[src/rtl/mips_mem_arbiter.sv]
// mips_mem_arbiter
// Arbitrates the CPU's instruction-fetch and data ports onto one Avalon-style
// memory bus, one transaction at a time. A winning request is latched into
// registered bus fields and held through waitrequest. The winner then gets a
// one-cycle acknowledge together with its read data.
//
// Optional feature: define MEM_ARB_ROUND_ROBIN_EN to resolve a simultaneous
// request in favour of the requester that did not own the previous completed
// transaction. Without it, a data access always wins a tie.
module mips_mem_arbiter (
  input  logic        clk,
  input  logic        reset,
  // instruction-fetch port
  input  logic        instr_req,
  input  logic [31:0] instr_address,
  output logic        instr_ack,
  output logic [31:0] instr_readdata,
  // data port
  input  logic        data_read,
  input  logic        data_write,
  input  logic [31:0] data_address,
  input  logic [31:0] data_writedata,
  input  logic [3:0]  data_byteenable,
  output logic        data_ack,
  output logic [31:0] data_readdata,
  // memory bus
  output logic [31:0] address,
  output logic        read,
  output logic        write,
  output logic [31:0] writedata,
  output logic [3:0]  byteenable,
  input  logic [31:0] readdata,
  input  logic        waitrequest,
  // owner of the current or last transaction (1 = data)
  output logic        grant_data
);

  typedef enum logic [1:0] {
    IDLE = 2'd0,
    BUS  = 2'd1,
    DONE = 2'd2
  } state_t;

  state_t state_reg, state_next;

  // Registered bus fields, latched at grant and held for the whole transaction.
  logic [31:0] address_reg;
  logic        read_reg;
  logic        write_reg;
  logic [31:0] writedata_reg;
  logic [3:0]  byteenable_reg;
  logic        grant_data_reg;

  // Field values the bus would take if the current IDLE cycle grants.
  logic [31:0] address_next;
  logic        read_next;
  logic        write_next;
  logic [31:0] writedata_next;
  logic [3:0]  byteenable_next;

  logic data_pend;
  logic instr_pend;
  logic tie_pick_data;
  logic pick_data;
  logic grant_valid;
  logic latch_grant;
  logic bus_done;

  // The byte-offset bits never reach the bus; the bus is word addressed.
  logic unused_addr_bits;
  assign unused_addr_bits = ^{instr_address[1:0], data_address[1:0]};

  // Pick a winner among the pending requesters.
  always_comb begin
    data_pend  = data_read | data_write;
    instr_pend = instr_req;
`ifdef MEM_ARB_ROUND_ROBIN_EN
    // grant_data_reg holds the owner of the last completed transaction.
    // It is cleared by reset, so the first tie after reset goes to data.
    tie_pick_data = ~grant_data_reg;
`else
    tie_pick_data = 1'b1;
`endif
    grant_valid = data_pend | instr_pend;
    pick_data   = data_pend & (~instr_pend | tie_pick_data);
  end

  // Build the bus fields for the chosen requester.
  always_comb begin
    address_next    = {instr_address[31:2], 2'b00};
    read_next       = 1'b1;
    write_next      = 1'b0;
    writedata_next  = 32'h0;
    byteenable_next = 4'b1111;
    if (pick_data) begin
      address_next    = {data_address[31:2], 2'b00};
      // A store wins over a load when both strobes are raised together.
      write_next      = data_write;
      read_next       = ~data_write;
      writedata_next  = data_writedata;
      byteenable_next = data_byteenable;
    end
  end

  // State register.
  always_ff @(posedge clk) begin
    if (reset) begin
      state_reg <= IDLE;
    end else begin
      state_reg <= state_next;
    end
  end

  // Next-state logic and the two transition qualifiers used by the datapath.
  always_comb begin
    state_next  = state_reg;
    latch_grant = 1'b0;
    bus_done    = 1'b0;
    case (state_reg)
      IDLE: begin
        if (grant_valid) begin
          latch_grant = 1'b1;
          state_next  = BUS;
        end
      end
      BUS: begin
        if (!waitrequest) begin
          bus_done   = 1'b1;
          state_next = DONE;
        end
      end
      DONE: begin
        state_next = IDLE;
      end
      default: begin
        state_next = IDLE;
      end
    endcase
  end

  // Bus field registers: load on grant, drop the strobes once the bus accepts.
  always_ff @(posedge clk) begin
    if (reset) begin
      address_reg    <= 32'h0;
      read_reg       <= 1'b0;
      write_reg      <= 1'b0;
      writedata_reg  <= 32'h0;
      byteenable_reg <= 4'h0;
      grant_data_reg <= 1'b0;
    end else if (latch_grant) begin
      address_reg    <= address_next;
      read_reg       <= read_next;
      write_reg      <= write_next;
      writedata_reg  <= writedata_next;
      byteenable_reg <= byteenable_next;
      grant_data_reg <= pick_data;
    end else if (bus_done) begin
      read_reg  <= 1'b0;
      write_reg <= 1'b0;
    end
  end

  // One acknowledge/readdata slice per requester: gi = 0 fetch, gi = 1 data.
  // The ack is raised on the edge entering DONE, so it is high for exactly
  // the DONE cycle. Only the owner of a read updates its data register.
  genvar gi;
  generate
    for (gi = 0; gi < 2; gi++) begin : g_req
      localparam bit IS_DATA = (gi == 1);
      logic        ack_reg;
      logic [31:0] rdata_reg;

      // Ack pulse and read-data capture for this requester.
      always_ff @(posedge clk) begin
        if (reset) begin
          ack_reg   <= 1'b0;
          rdata_reg <= 32'h0;
        end else begin
          ack_reg <= bus_done && (grant_data_reg == IS_DATA);
          if (bus_done && read_reg && (grant_data_reg == IS_DATA)) begin
            rdata_reg <= readdata;
          end
        end
      end
    end
  endgenerate

  assign instr_ack      = g_req[0].ack_reg;
  assign instr_readdata = g_req[0].rdata_reg;
  assign data_ack       = g_req[1].ack_reg;
  assign data_readdata  = g_req[1].rdata_reg;

  assign address    = address_reg;
  assign read       = read_reg;
  assign write      = write_reg;
  assign writedata  = writedata_reg;
  assign byteenable = byteenable_reg;
  assign grant_data = grant_data_reg;

endmodule
[config.mk]
export PLATFORM = ihp-sg13g2
export DESIGN_NAME = mips_mem_arbiter
export DESIGN_NICKNAME = d
export VERILOG_FILES = /design/src/rtl/mips_mem_arbiter.sv
export SDC_FILE = /design/constraint.sdc
export NUM_CORES = 1
export LEC_CHECK = 0
export BUFFER_PORTS_ARGS = -buffer_cell sg13g2_buf_4
export CORE_ASPECT_RATIO = 1.2
export CORE_MARGIN = 22
export CORE_UTILIZATION = 50
export DETAILED_ROUTE_END_ITERATION = 7
export MAX_ROUTING_LAYER = Metal4
export PLACE_DENSITY = 0.79
export SYNTH_ARGS = -nofsm -noshare
export SYNTH_HDL_FRONTEND = slang
export SYNTH_SLANG_ARGS = --single-unit
[constraint.sdc]
create_clock -name clk -period 1.1 [get_ports clk]
set_input_delay 0.11 -clock clk [delete_from_list [all_inputs] [get_ports clk]]
set_output_delay 0.11 -clock clk [all_outputs]
set_load 0.05 [all_outputs]
### Yosys cells after proc, flatten, opt, wreduce, memory -nomap -nowiden

Cells that the tools add are included.

* latch bits: 0
* output and inout bits: 137
* memories: 0
* register bits after elaboration: 139
* bits in read-only memories: 0
* RAM bits: 0
* bits of input ports: 138
* logic and storage cells: 41

* add/sub/neg operators: 0
* multipliers: 0
* bitwise operators: 4
* div/mod/pow operators: 0
* reductions and logical operators: 8
* shift-type cells: 0
* muxes and demuxes: 15
* equality and inequality tests: 3
* $lt $le $gt $ge: 0

Operators with widths (count)
* 32-bit two-way mux: 2
* 1-bit two-way mux: 9
* 1-bit logical AND: 5
* 2-bit two-way mux: 2
* 4-bit two-way mux: 1
* 2-bit inequality test (second input constant): 2
* 2-bit case mux with 2 select lines: 1
* 2-bit by 1-bit equality test with 1-bit output (second input constant): 1
* 2-bit logical NOT: 1
* 1-bit inverter: 2
* 1-bit bitwise OR: 2
* 2-bit AND reduction: 1
* 2-bit nonzero test: 1

### Logic depth before layout (Yosys ltp)

Gate-level depths: netlist (run 1).

* depth after elaboration: 5
* mapped depth: 7
* gate-level depth less buffers: 4

### Worst setup path after synthesis (run 1)

OpenSTA, ideal clock, no wires.

* path type: reg2reg
* from: register read_reg, in the netlist read
* to: register g_req[0].rdata_reg[23], in the netlist instr_readdata[23]
* stages on the path, launching flop included: 6
* setup slack: -0.025 ns
* arrival: 0.999 ns
* path through: dfrbpq_1 -> inv_1 -> nor4_2 -> buf_8 -> nand2_1 -> a21oi_1

* longest elaborated chain between the ends: 2

Ends and longest elaborated chain
* start: declaration: line 48 `logic read_reg;`
* start signal: assignment: line 152 `read_reg <= read_next;`
* 1-bit logical AND (2 in series): line 180 `if (bus_done && read_reg && (grant_data_reg == IS_DATA)) begin`
* end signal: assignment: line 181 `rdata_reg <= readdata;`
* end: declaration: line 171 `logic [31:0] rdata_reg;`

No other way between the ends.
A chain may end at the register's enable or synchronous reset.

### Worst setup path in the final report (run 1)

* from: register read_reg, in the netlist read
* to: register g_req[1].rdata_reg[17], in the netlist data_readdata[17]

* longest elaborated chain between the ends: 2

Ends and longest elaborated chain (line)
* 1-bit logical AND (2 in series): 180
* end signal: assignment: 181
* end: declaration: 171

No other way between the ends.

==> impl_metrics.env, run 1 <==
export IMPL_p_int_mw=12.2
export IMPL_maxCapViolations=0
export IMPL_first_global_vias=6424
export IMPL_route_detailed_vias_per_inst=5.21
export IMPL_worstSetupPathType="register to register"
export IMPL_buffer_ports_inserted=268
export IMPL_seq_power_share=0.473
export IMPL_postSynthRegisterBits=137
export IMPL_setup_violations_final=0
export IMPL_tightestPinTransition_ns=0.214
export IMPL_wire_per_inst_um=28.5
export IMPL_cp_common_cell="sg13g2_buf_1"
export IMPL_worst_endpoint_arrival_ns=1.33
export IMPL_leakage_nw=409
export IMPL_whs_ns=-0.0142
export IMPL_clkSlewWorstSetupHoldPaths_ns=0.02
export IMPL_fillers=732
export IMPL_switching_power_mw=2.91
export IMPL_critical_path_slowest_cell="sg13g2_and4_2"
export IMPL_drc=0
export IMPL_skew_ns=0.0177
export IMPL_postRouteWirelength_mm=34.4
export IMPL_die_height_um=209
export IMPL_setup_repair_after_global_routing_missed_its_margin="yes"
export IMPL_grt_max_degree=17
export IMPL_footprint_of_the_multi_input_gates_sq_mm=0.00370
export IMPL_synthTopCellsByCount="sg13g2_nand2_1, sg13g2_dfrbpq_1, sg13g2_nor2_1"
export IMPL_postSynthAreaPerCell_sq_um=17.6
export IMPL_power_density_mw_per_mm2=797
export IMPL_hold_path_startpoint="waitrequest"
export IMPL_dp_cells=1068
export IMPL_post_synth_top_area_fraction=0.594
export IMPL_timing_rr_start="read"
export IMPL_globalRoute_totalOverflow=0
export IMPL_critical_path_cell_sequence="buf_1, and4_2, buf_1, buf_2, nand2_1, a21oi_1"
export IMPL_endpoint_kind="register"
export IMPL_antenna_cells=0
export IMPL_drv_fanout=1
export IMPL_register_area_sq_mm=0.00672
export IMPL_taps=0
export IMPL_portion_of_total_power_attributed_to_the_clock_network=0.408
export IMPL_yosysUniqueCellTypes=30
export IMPL_core_area_sq_mm=0.0222
export IMPL_synth_area_leaders="sg13g2_dfrbpq_1, sg13g2_nand2_1, sg13g2_a21oi_1"
export IMPL_library_cell_occupying_the_most_area_in_the_post_synthesis_netlist="sg13g2_dfrbpq_1"
export IMPL_flip_flop_cell_with_the_highest_count_after_synthesis="sg13g2_dfrbpq_1"
export IMPL_floorplan_die_area_sq_mm=0.0378
export IMPL_floorplan_initialDensity=0.508
export IMPL_tritoncts_num_sinks=137
export IMPL_dp_hpwl_mm=23.4
export IMPL_critical_path_top_delay_family="simple AND/OR/NAND/NOR gates"
export IMPL_placement_rows=43
export IMPL_critPathLaunchType="register"
export IMPL_startpoint="read"
export IMPL_switching_share=0.192
export IMPL_hold_path_class="primary input to register"
export IMPL_grt_first_pass_wirelength_mm=50.4
export IMPL_syn_cell_area_sq_mm=0.0113
export IMPL_finalHoldViolations=1
export IMPL_drt_antenna_violating_nets=0
export IMPL_achievable_frequency_ghz=0.915
export IMPL_ir_worst_vdd_mv=39.3
export IMPL_final_max_tran_viols=0
export IMPL_synthesis_yosys_warnings=1
export IMPL_crit_fanout=8
export IMPL_final_cells=1204
export IMPL_cts_htree_levels=5
export IMPL_first_iter_violations=451
export IMPL_synth_most_common_cell="sg13g2_nand2_1"
export IMPL_failing_checks="negative hold slack, max-fanout violations"
export IMPL_track_usage=0.169
export IMPL_globalplace_congestion=0.743
export IMPL_via_count=6277
export IMPL_fin_setup_tns_ns=0
export IMPL_drive_gt1_frac=0.305
export IMPL_gate_count_post_synth=641
export IMPL_cts_made_buffers=49
export IMPL_min_period_ns=1.09
export IMPL_cp_num_buf_inv=3
export IMPL_cp_data_required_time_ns=1.33
export IMPL_detailedPlace_worstSlack_ns=-0.00495
export IMPL_first_pass_iters=4
export IMPL_critical_path_max_stage_delay_ns=0.27
export IMPL_net_total_in_the_final_layout=1334
export IMPL_initial_antenna_violation_count=0
export IMPL_dieWidth_um=181
export IMPL_power_combinational_fraction=0.119
export IMPL_worst_slew_margin_rel=0.915
export IMPL_status="finished, violations left"
export IMPL_area_delta_synth_final_pct=68.2
export IMPL_timing_final_crit_share=0.993
export IMPL_synth_seq_area_share=0.594
export IMPL_tritoncts="done"
export IMPL_clock_tree_buffer_depth=3
export IMPL_r2r_slack_ns=0.007
export IMPL_clock_latency_at_the_later_pin_of_the_worst_skew_pair_ns=0.37
export IMPL_clockRootBuffer="sg13g2_buf_8"
export IMPL_design_portCount=275
export IMPL_setup_slack_of_the_critical_path_after_layout_ns=0.00715
==> timing repair <==
item | CTS | global route
pin swaps | 0 | 3
resized for setup | 1 | 13
endpoints found under the setup margin | 1 | 69
endpoints found under the hold margin | 106 | 0
setup buffers | 0 | 5
hold buffers | 72 | 0
==> kinds of logic (layout without fill, tap and decap cells) <==
logic type,Yosys count,in the layout,synth area share
compound gates,101,101,0.0819
other cells,2,139,0.00128
buf+inv,86,512,0.0792
mux,30,30,0.0482
simple gates,285,285,0.195
flops,137,137,0.594
==> per-stage QoR <==
| stage | util | cell area [sq um] | power, mW |
|---|---|---|---|
| after floorplan | - | 12300 | 8.08 |
| after detailed placement | 0.728 | 16200 | 8.79 |
| final | 0.854 | 19000 | 15.1 |
| after global placement | 0.728 | 16200 | 8.77 |
| after CTS | 0.851 | 18900 | 15.1 |
| after global routing | 0.854 | 19000 | 15.6 |
==> final cells by class <==
class | count | area share
clock buffer | 50 | 0.0796
sequential | 137 | 0.353
multi-input combinational | 416 | 0.195
timing repair buffer | 417 | 0.306
tie | 139 | 0.0531
inverter | 36 | 0.0103
clock inverter | 9 | 0.00258
==> routing by layer <==
metal	GRT usage	wire length, um	share of wire	vias up
Metal5	-	0	0	-
Metal1	-	-	-	3162
Metal3	0.166	13500	0.39	217
Metal4	0.00404	1680	0.049	0
Metal2	0.337	19200	0.56	2898
==> power groups by stage <==
stage | sequential, mW | clock, mW | combinational, mW
floorplan | 7.59 | 0 | 0.488
global placement | 7.21 | 0 | 1.56
detailed placement | 7.21 | 0 | 1.58
CTS | 7.16 | 6.18 | 1.76
global route | 7.18 | 6.46 | 1.92
finish | 7.17 | 6.18 | 1.80
==> placed cells by master (no fill, tap or decap), types with 3 or more instances in the layout <==
cell type / Yosys / routed
sg13g2_nor2_1: 70 / 70
sg13g2_nor3_1: 34 / 33
sg13g2_buf_2: 5 / 23
sg13g2_dfrbpq_1: 137 / 135
sg13g2_buf_16: 3 / 16
sg13g2_inv_1: 36 / 45
sg13g2_nor4_1: 3 / 3
sg13g2_buf_1: 24 / 42
sg13g2_nand2_1: 163 / 162
sg13g2_mux2_1: 30 / 30
sg13g2_buf_4: 9 / 275
sg13g2_dlygate4sd3_1: 0 / 72
sg13g2_buf_8: 9 / 39
sg13g2_tiehi: 1 / 137
sg13g2_a21oi_1: 66 / 65
sg13g2_o21ai_1: 32 / 32
==> path summary, 6_finish.rpt <==
check                                         end  depth (start not counted)
worst min register to register      writedata[13]                          2
worst max-delay path            data_readdata[17]                          6
worst min-delay path                 state_reg[0]                          3
worst max register to register  data_readdata[17]                          6
==> worst reg2reg max path, stage delays in order (launching register included) <==
cell	delay, ns
sg13g2_dfrbpq_1	0.21
sg13g2_buf_1	0.10
sg13g2_and4_2	0.27
sg13g2_buf_1	0.12
sg13g2_buf_2	0.12
sg13g2_nand2_1	0.08
sg13g2_a21oi_1	0.08
No activity file was read; power rests on OpenSTA's default activity.
==> run 2: changes to the inputs <==
--- a/config.mk
+++ b/config.mk
@@ -8,10 +8,10 @@
 export BUFFER_PORTS_ARGS = -buffer_cell sg13g2_buf_4
 export CORE_ASPECT_RATIO = 1.2
 export CORE_MARGIN = 22
-export CORE_UTILIZATION = 50
+export CORE_UTILIZATION = 53
 export DETAILED_ROUTE_END_ITERATION = 7
 export MAX_ROUTING_LAYER = Metal4
-export PLACE_DENSITY = 0.79
+export PLACE_DENSITY = 0.83
 export SYNTH_ARGS = -nofsm -noshare
 export SYNTH_HDL_FRONTEND = slang
 export SYNTH_SLANG_ARGS = --single-unit
==> constraint.sdc (replaced) <==
create_clock -name clk -period 1.4 [get_ports clk]
set_input_delay 0.14 -clock clk [delete_from_list [all_inputs] [get_ports clk]]
set_output_delay 0.14 -clock clk [all_outputs]
set_load 0.05 [all_outputs]
==> impl_metrics.env, run 2 (synthesis results as in run 1) <==
export IMPL_status="finished, violations left"
export IMPL_tightestPinTransition_ns=0.281
export IMPL_route_detailed_vias_per_inst=5.34
export IMPL_final_common_cell="sg13g2_buf_4"
export IMPL_floorplan_initialDensity=0.535
export IMPL_leakage_nw=363
export IMPL_clkSlewWorstSetupHoldPaths_ns=0.02
export IMPL_utilization=0.884
export IMPL_area_delta_synth_final_pct=65.2
export IMPL_place_area_sq_mm=0.0160
export IMPL_layout_cells_most_common_list="sg13g2_buf_4, sg13g2_nand2_1, sg13g2_dfrbpq_1, sg13g2_tiehi"
export IMPL_worstSetupPathType="register to register"
export IMPL_track_usage=0.178
export IMPL_endpoint_kind="register"
export IMPL_floorplan_die_area_sq_mm=0.0362
export IMPL_fillers=605
export IMPL_first_global_vias=6536
export IMPL_final_area_sq_mm=0.0187
export IMPL_hold_path_class="primary input to register"
export IMPL_grt_max_degree=17
export IMPL_dp_cells=1057
export IMPL_detailedPlace_worstSlack_ns=0.197
export IMPL_via_count=6326
export IMPL_postRouteWirelength_mm=34.6
export IMPL_tritoncts="done"
export IMPL_design_portCount=275
export IMPL_skew_ns=0.0103
export IMPL_drv_fanout=1
export IMPL_die_height_um=204
export IMPL_ir_worst_vdd_mv=10.1
export IMPL_drive_gt1_frac=0.282
export IMPL_total_power_mw=11.9
export IMPL_cp_data_required_time_ns=1.62
export IMPL_power_density_mw_per_mm2=638
export IMPL_achievable_frequency_ghz=0.770
export IMPL_clockRootBuffer="sg13g2_buf_8"
export IMPL_setup_violations_final=0
export IMPL_net_total_in_the_final_layout=1316
export IMPL_cts_made_buffers=49
export IMPL_antenna_cells=0
export IMPL_whs_ns=0.0384
export IMPL_taps=0
export IMPL_failing_checks="max-fanout violations"
export IMPL_drt_antenna_violating_nets=0
export IMPL_min_period_ns=1.30
export IMPL_critPathLaunchType="register"
export IMPL_initial_antenna_violation_count=0
export IMPL_tritoncts_num_sinks=137
export IMPL_worst_slew_margin_rel=0.888
export IMPL_cts_htree_levels=5
export IMPL_core_area_sq_mm=0.0211
export IMPL_dieWidth_um=177
export IMPL_worst_hold_path_num_cells=4
export IMPL_globalplace_congestion=0.751
export IMPL_clock_tree_buffer_depth=3
export IMPL_finalHoldViolations=0
export IMPL_drc=0
export IMPL_final_max_tran_viols=0
export IMPL_setup_slack_of_the_critical_path_after_layout_ns=0.101
export IMPL_first_pass_iters=5
export IMPL_buffer_ports_inserted=268
export IMPL_grt_first_pass_wirelength_mm=51.2
export IMPL_first_iter_violations=382
export IMPL_cts_resized_gates=0
export IMPL_dp_hpwl_mm=22.9
export IMPL_timing_final_crit_share=0.928
export IMPL_clock_latency_at_the_later_pin_of_the_worst_skew_pair_ns=0.37
export IMPL_globalRoute_totalOverflow=0
export IMPL_maxCapViolations=0
export IMPL_wire_per_inst_um=29.2
export IMPL_worst_endpoint_arrival_ns=1.52
export IMPL_crit_fanout=8
export IMPL_setup_repair_after_global_routing_missed_its_margin="no"
export IMPL_fin_setup_tns_ns=0
export IMPL_final_cells=1185
export IMPL_placement_rows=42
export IMPL_worst_r2r_cell_count=5
run 2: cell count changes in the layout (fill, tap and decap cells not counted), sizes merged:
cell / previous run / this run
dlygate4sd3: 72 / 70
buf: 395 / 378
run 2: final cells by class:
cell class,count,area [sq um],share of cell area
clock buffer,49,1500,0.0806
inverter,36,196,0.0105
timing repair buffer,399,5510,0.295
clock inverter,9,49.0,0.00263
sequential,137,6710,0.360
multi-input combinational,416,3680,0.197
tie,139,1010,0.0541
run 2: what timing repair did:
item,4_1_cts,5_1_grt
hold endpoints to repair,102,0
hold buffers,70,0
setup endpoints to repair,0,0
setup buffers,0,0
run 2: critical path: stages (launching register included):
cell             delay, ns
sg13g2_dfrbpq_1       0.24
sg13g2_nor2b_1        0.18
sg13g2_and4_1         0.30
sg13g2_buf_2          0.19
sg13g2_nand2_1        0.12
sg13g2_a21oi_1        0.13
run 2: metal layers:
| metal | vias to the layer above | wire length [um] | global-route usage |
|---|---|---|---|
| Metal5 | - | 0 | - |
| Metal4 | 0 | 1720 | 0.00373 |
| Metal3 | 257 | 13600 | 0.176 |
| Metal2 | 2947 | 19300 | 0.355 |
| Metal1 | 3122 | - | - |
run 2: final timing paths:
kind / to / slack, ns / start
setup / recovery: data_readdata[7] / 0.10 / state_reg[0]
hold / removal: grant_data / 0.04 / instr_req
setup reg to reg: data_readdata[7] / 0.10 / state_reg[0]
hold reg to reg: writedata[9] / 0.28 / writedata[9]
run 2: power by group:
| group | internal, mW | switching (mW) | total (mW) |
|---|---|---|---|
| clock network | 3.40 | 1.48 | 4.88 |
| registers | 5.55 | 0.0828 | 5.63 |
| logic | 0.619 | 0.761 | 1.38 |
==> run 3: changes to the inputs <==
--- a/config.mk
+++ b/config.mk
@@ -12,6 +12,7 @@
 export DETAILED_ROUTE_END_ITERATION = 7
 export MAX_ROUTING_LAYER = Metal4
 export PLACE_DENSITY = 0.83
+export RECOVER_POWER = 50
 export SYNTH_ARGS = -nofsm -noshare
 export SYNTH_HDL_FRONTEND = slang
 export SYNTH_SLANG_ARGS = --single-unit
==> impl_metrics.env, run 3 (synthesis results as in run 1) <==
export IMPL_tritoncts_num_sinks=137
export IMPL_routed_length_on_metal2_mm=19.4
export IMPL_grt_first_pass_wirelength_mm=51.2
export IMPL_final_max_tran_viols=0
export IMPL_metal3_wire_length_mm=13.7
export IMPL_cp_data_required_time_ns=1.62
export IMPL_clock_tree_buffer_depth=3
export IMPL_skew_ns=0.00929
export IMPL_floorplan_die_area_sq_mm=0.0362
export IMPL_area_delta_synth_final_pct=56.9
export IMPL_tightestPinTransition_ns=0.276
export IMPL_post_cts_setup_buffer_count=0
export IMPL_core_area_sq_mm=0.0211
export IMPL_p_int_mw=9.45
export IMPL_endpoint_kind="register"
export IMPL_ir_worst_vdd_mv=12.6
export IMPL_layout_cells_most_common_list="sg13g2_buf_1, sg13g2_nand2_1, sg13g2_buf_4"
export IMPL_worstSetupPathType="register to register"
export IMPL_route_detailed_vias_per_inst=5.36
export IMPL_metal4RoutedLength_mm=1.66
export IMPL_first_global_vias=6536
export IMPL_net_total_in_the_final_layout=1316
export IMPL_cts_htree_levels=5
export IMPL_placement_rows=42
export IMPL_failing_checks="max-fanout violations"
export IMPL_critPathLaunchType="register"
export IMPL_seq_power_share=0.478
export IMPL_hold_path_class="primary input to register"
export IMPL_maxCapViolations=0
export IMPL_worst_slew_margin_rel=0.890
export IMPL_power_combinational_fraction=0.107
export IMPL_timing_final_crit_share=0.940
export IMPL_min_period_ns=1.32
export IMPL_first_iter_violations=441
export IMPL_dp_cells=1057
export IMPL_final_common_cell="sg13g2_buf_1"
export IMPL_floorplan_initialDensity=0.535
export IMPL_postRouteWirelength_mm=34.8
export IMPL_finalHoldViolations=0
export IMPL_status="finished, violations left"
export IMPL_setup_repair_after_global_routing_missed_its_margin="no"
export IMPL_drc=0
export IMPL_dieWidth_um=177
export IMPL_switching_share=0.197
export IMPL_final_area_sq_mm=0.0177
export IMPL_taps=0
export IMPL_fillers=701
export IMPL_switching_power_mw=2.32
export IMPL_buffer_ports_inserted=268
export IMPL_final_cells=1185
export IMPL_cts_resized_gates=0
export IMPL_drive_gt1_frac=0.173
export IMPL_clkSlewWorstSetupHoldPaths_ns=0.02
export IMPL_antenna_cells=0
export IMPL_portion_of_total_power_attributed_to_the_clock_network=0.415
export IMPL_design_portCount=275
export IMPL_worst_endpoint_arrival_ns=1.53
export IMPL_fin_setup_tns_ns=0
export IMPL_leakage_nw=387
export IMPL_achievable_frequency_ghz=0.760
export IMPL_wire_per_inst_um=29.3
export IMPL_setup_violations_final=0
export IMPL_first_pass_iters=5
export IMPL_cts_made_buffers=49
export IMPL_crit_fanout=8
export IMPL_dp_hpwl_mm=22.9
export IMPL_place_area_sq_mm=0.0160
export IMPL_startpoint="state_reg[0]"
export IMPL_clock_latency_at_the_later_pin_of_the_worst_skew_pair_ns=0.37
export IMPL_tritoncts="done"
export IMPL_timing_rr_start="state_reg[0]"
export IMPL_initial_antenna_violation_count=0
export IMPL_grt_max_degree=17
export IMPL_globalRoute_totalOverflow=0
export IMPL_hold_path_startpoint="instr_req"
export IMPL_clockRootBuffer="sg13g2_buf_8"
export IMPL_die_height_um=204
export IMPL_drv_fanout=1
export IMPL_drt_antenna_violating_nets=0
export IMPL_power_density_mw_per_mm2=664
export IMPL_via_count=6350
export IMPL_globalplace_congestion=0.751
export IMPL_track_usage=0.178
[run 3: metal layers]
metal	share of wire	global-route usage	vias to the layer above
Metal4	0.048	0.00373	0
Metal2	0.56	0.355	3000
Metal5	0	-	-
Metal3	0.39	0.176	227
Metal1	-	-	3123
[run 3: power groups by stage]
| stage | registers, mW | logic [mW] | clock network [mW] |
|---|---|---|---|
| 2_1_floorplan | 5.96 | 0.384 | 0 |
| 4_1_cts | 5.63 | 1.34 | 4.84 |
| 6_report | 5.62 | 1.26 | 4.88 |
| 5_1_grt | 5.64 | 1.34 | 5.08 |
| 3_5_place_dp | 5.67 | 1.21 | 0 |
| 3_3_place_gp | 5.66 | 1.20 | 0 |
[run 3: critical path, stage by stage, from the launching register on]
cell and delay [ns]:
sg13g2_dfrbpq_1 0.24, sg13g2_nor2b_1 0.19, sg13g2_and4_1 0.31, sg13g2_buf_2 0.20, sg13g2_nand2_1 0.12, sg13g2_a21oi_1 0.13
[run 3: worst paths after layout]
| check | slack [ns] | end | cells past startpoint |
|---|---|---|---|
| worst max register to register | 0.08 | data_readdata[7] | 5 |
| worst min-delay path | 0.04 | grant_data | 4 |
| worst max-delay path | 0.08 | data_readdata[7] | 5 |
| worst min register to register | 0.28 | writedata[5] | 2 |
[run 3: cell type report]
type	instances	area (sq um)	area share
clock buffers	49	1500	0.0849
multi-input cells	416	3680	0.207
flip-flops and latches	137	6710	0.379
repair buffers	399	4580	0.258
inverters	36	196	0.0111
tie cells	139	1010	0.0569
clock inverters	9	49.0	0.00276
[run 3: repair_timing]
item | 4_1_cts | 5_1_grt
setup endpoints to repair | 0 | 0
hold buffers | 70 | 0
hold endpoints to repair | 102 | 0
[run 3: through the flow]
step	hold slack [ns]	setup slack, ns	total power, mW	util
after floorplan	0.215	0.275	6.35	-
after global placement	0.275	0.246	6.86	0.756
after detailed placement	0.279	0.197	6.88	0.756
after CTS	0.0234	0.194	11.8	0.884
after global routing	0.0353	0.00853	12.1	0.840
final	0.0415	0.0835	11.8	0.840
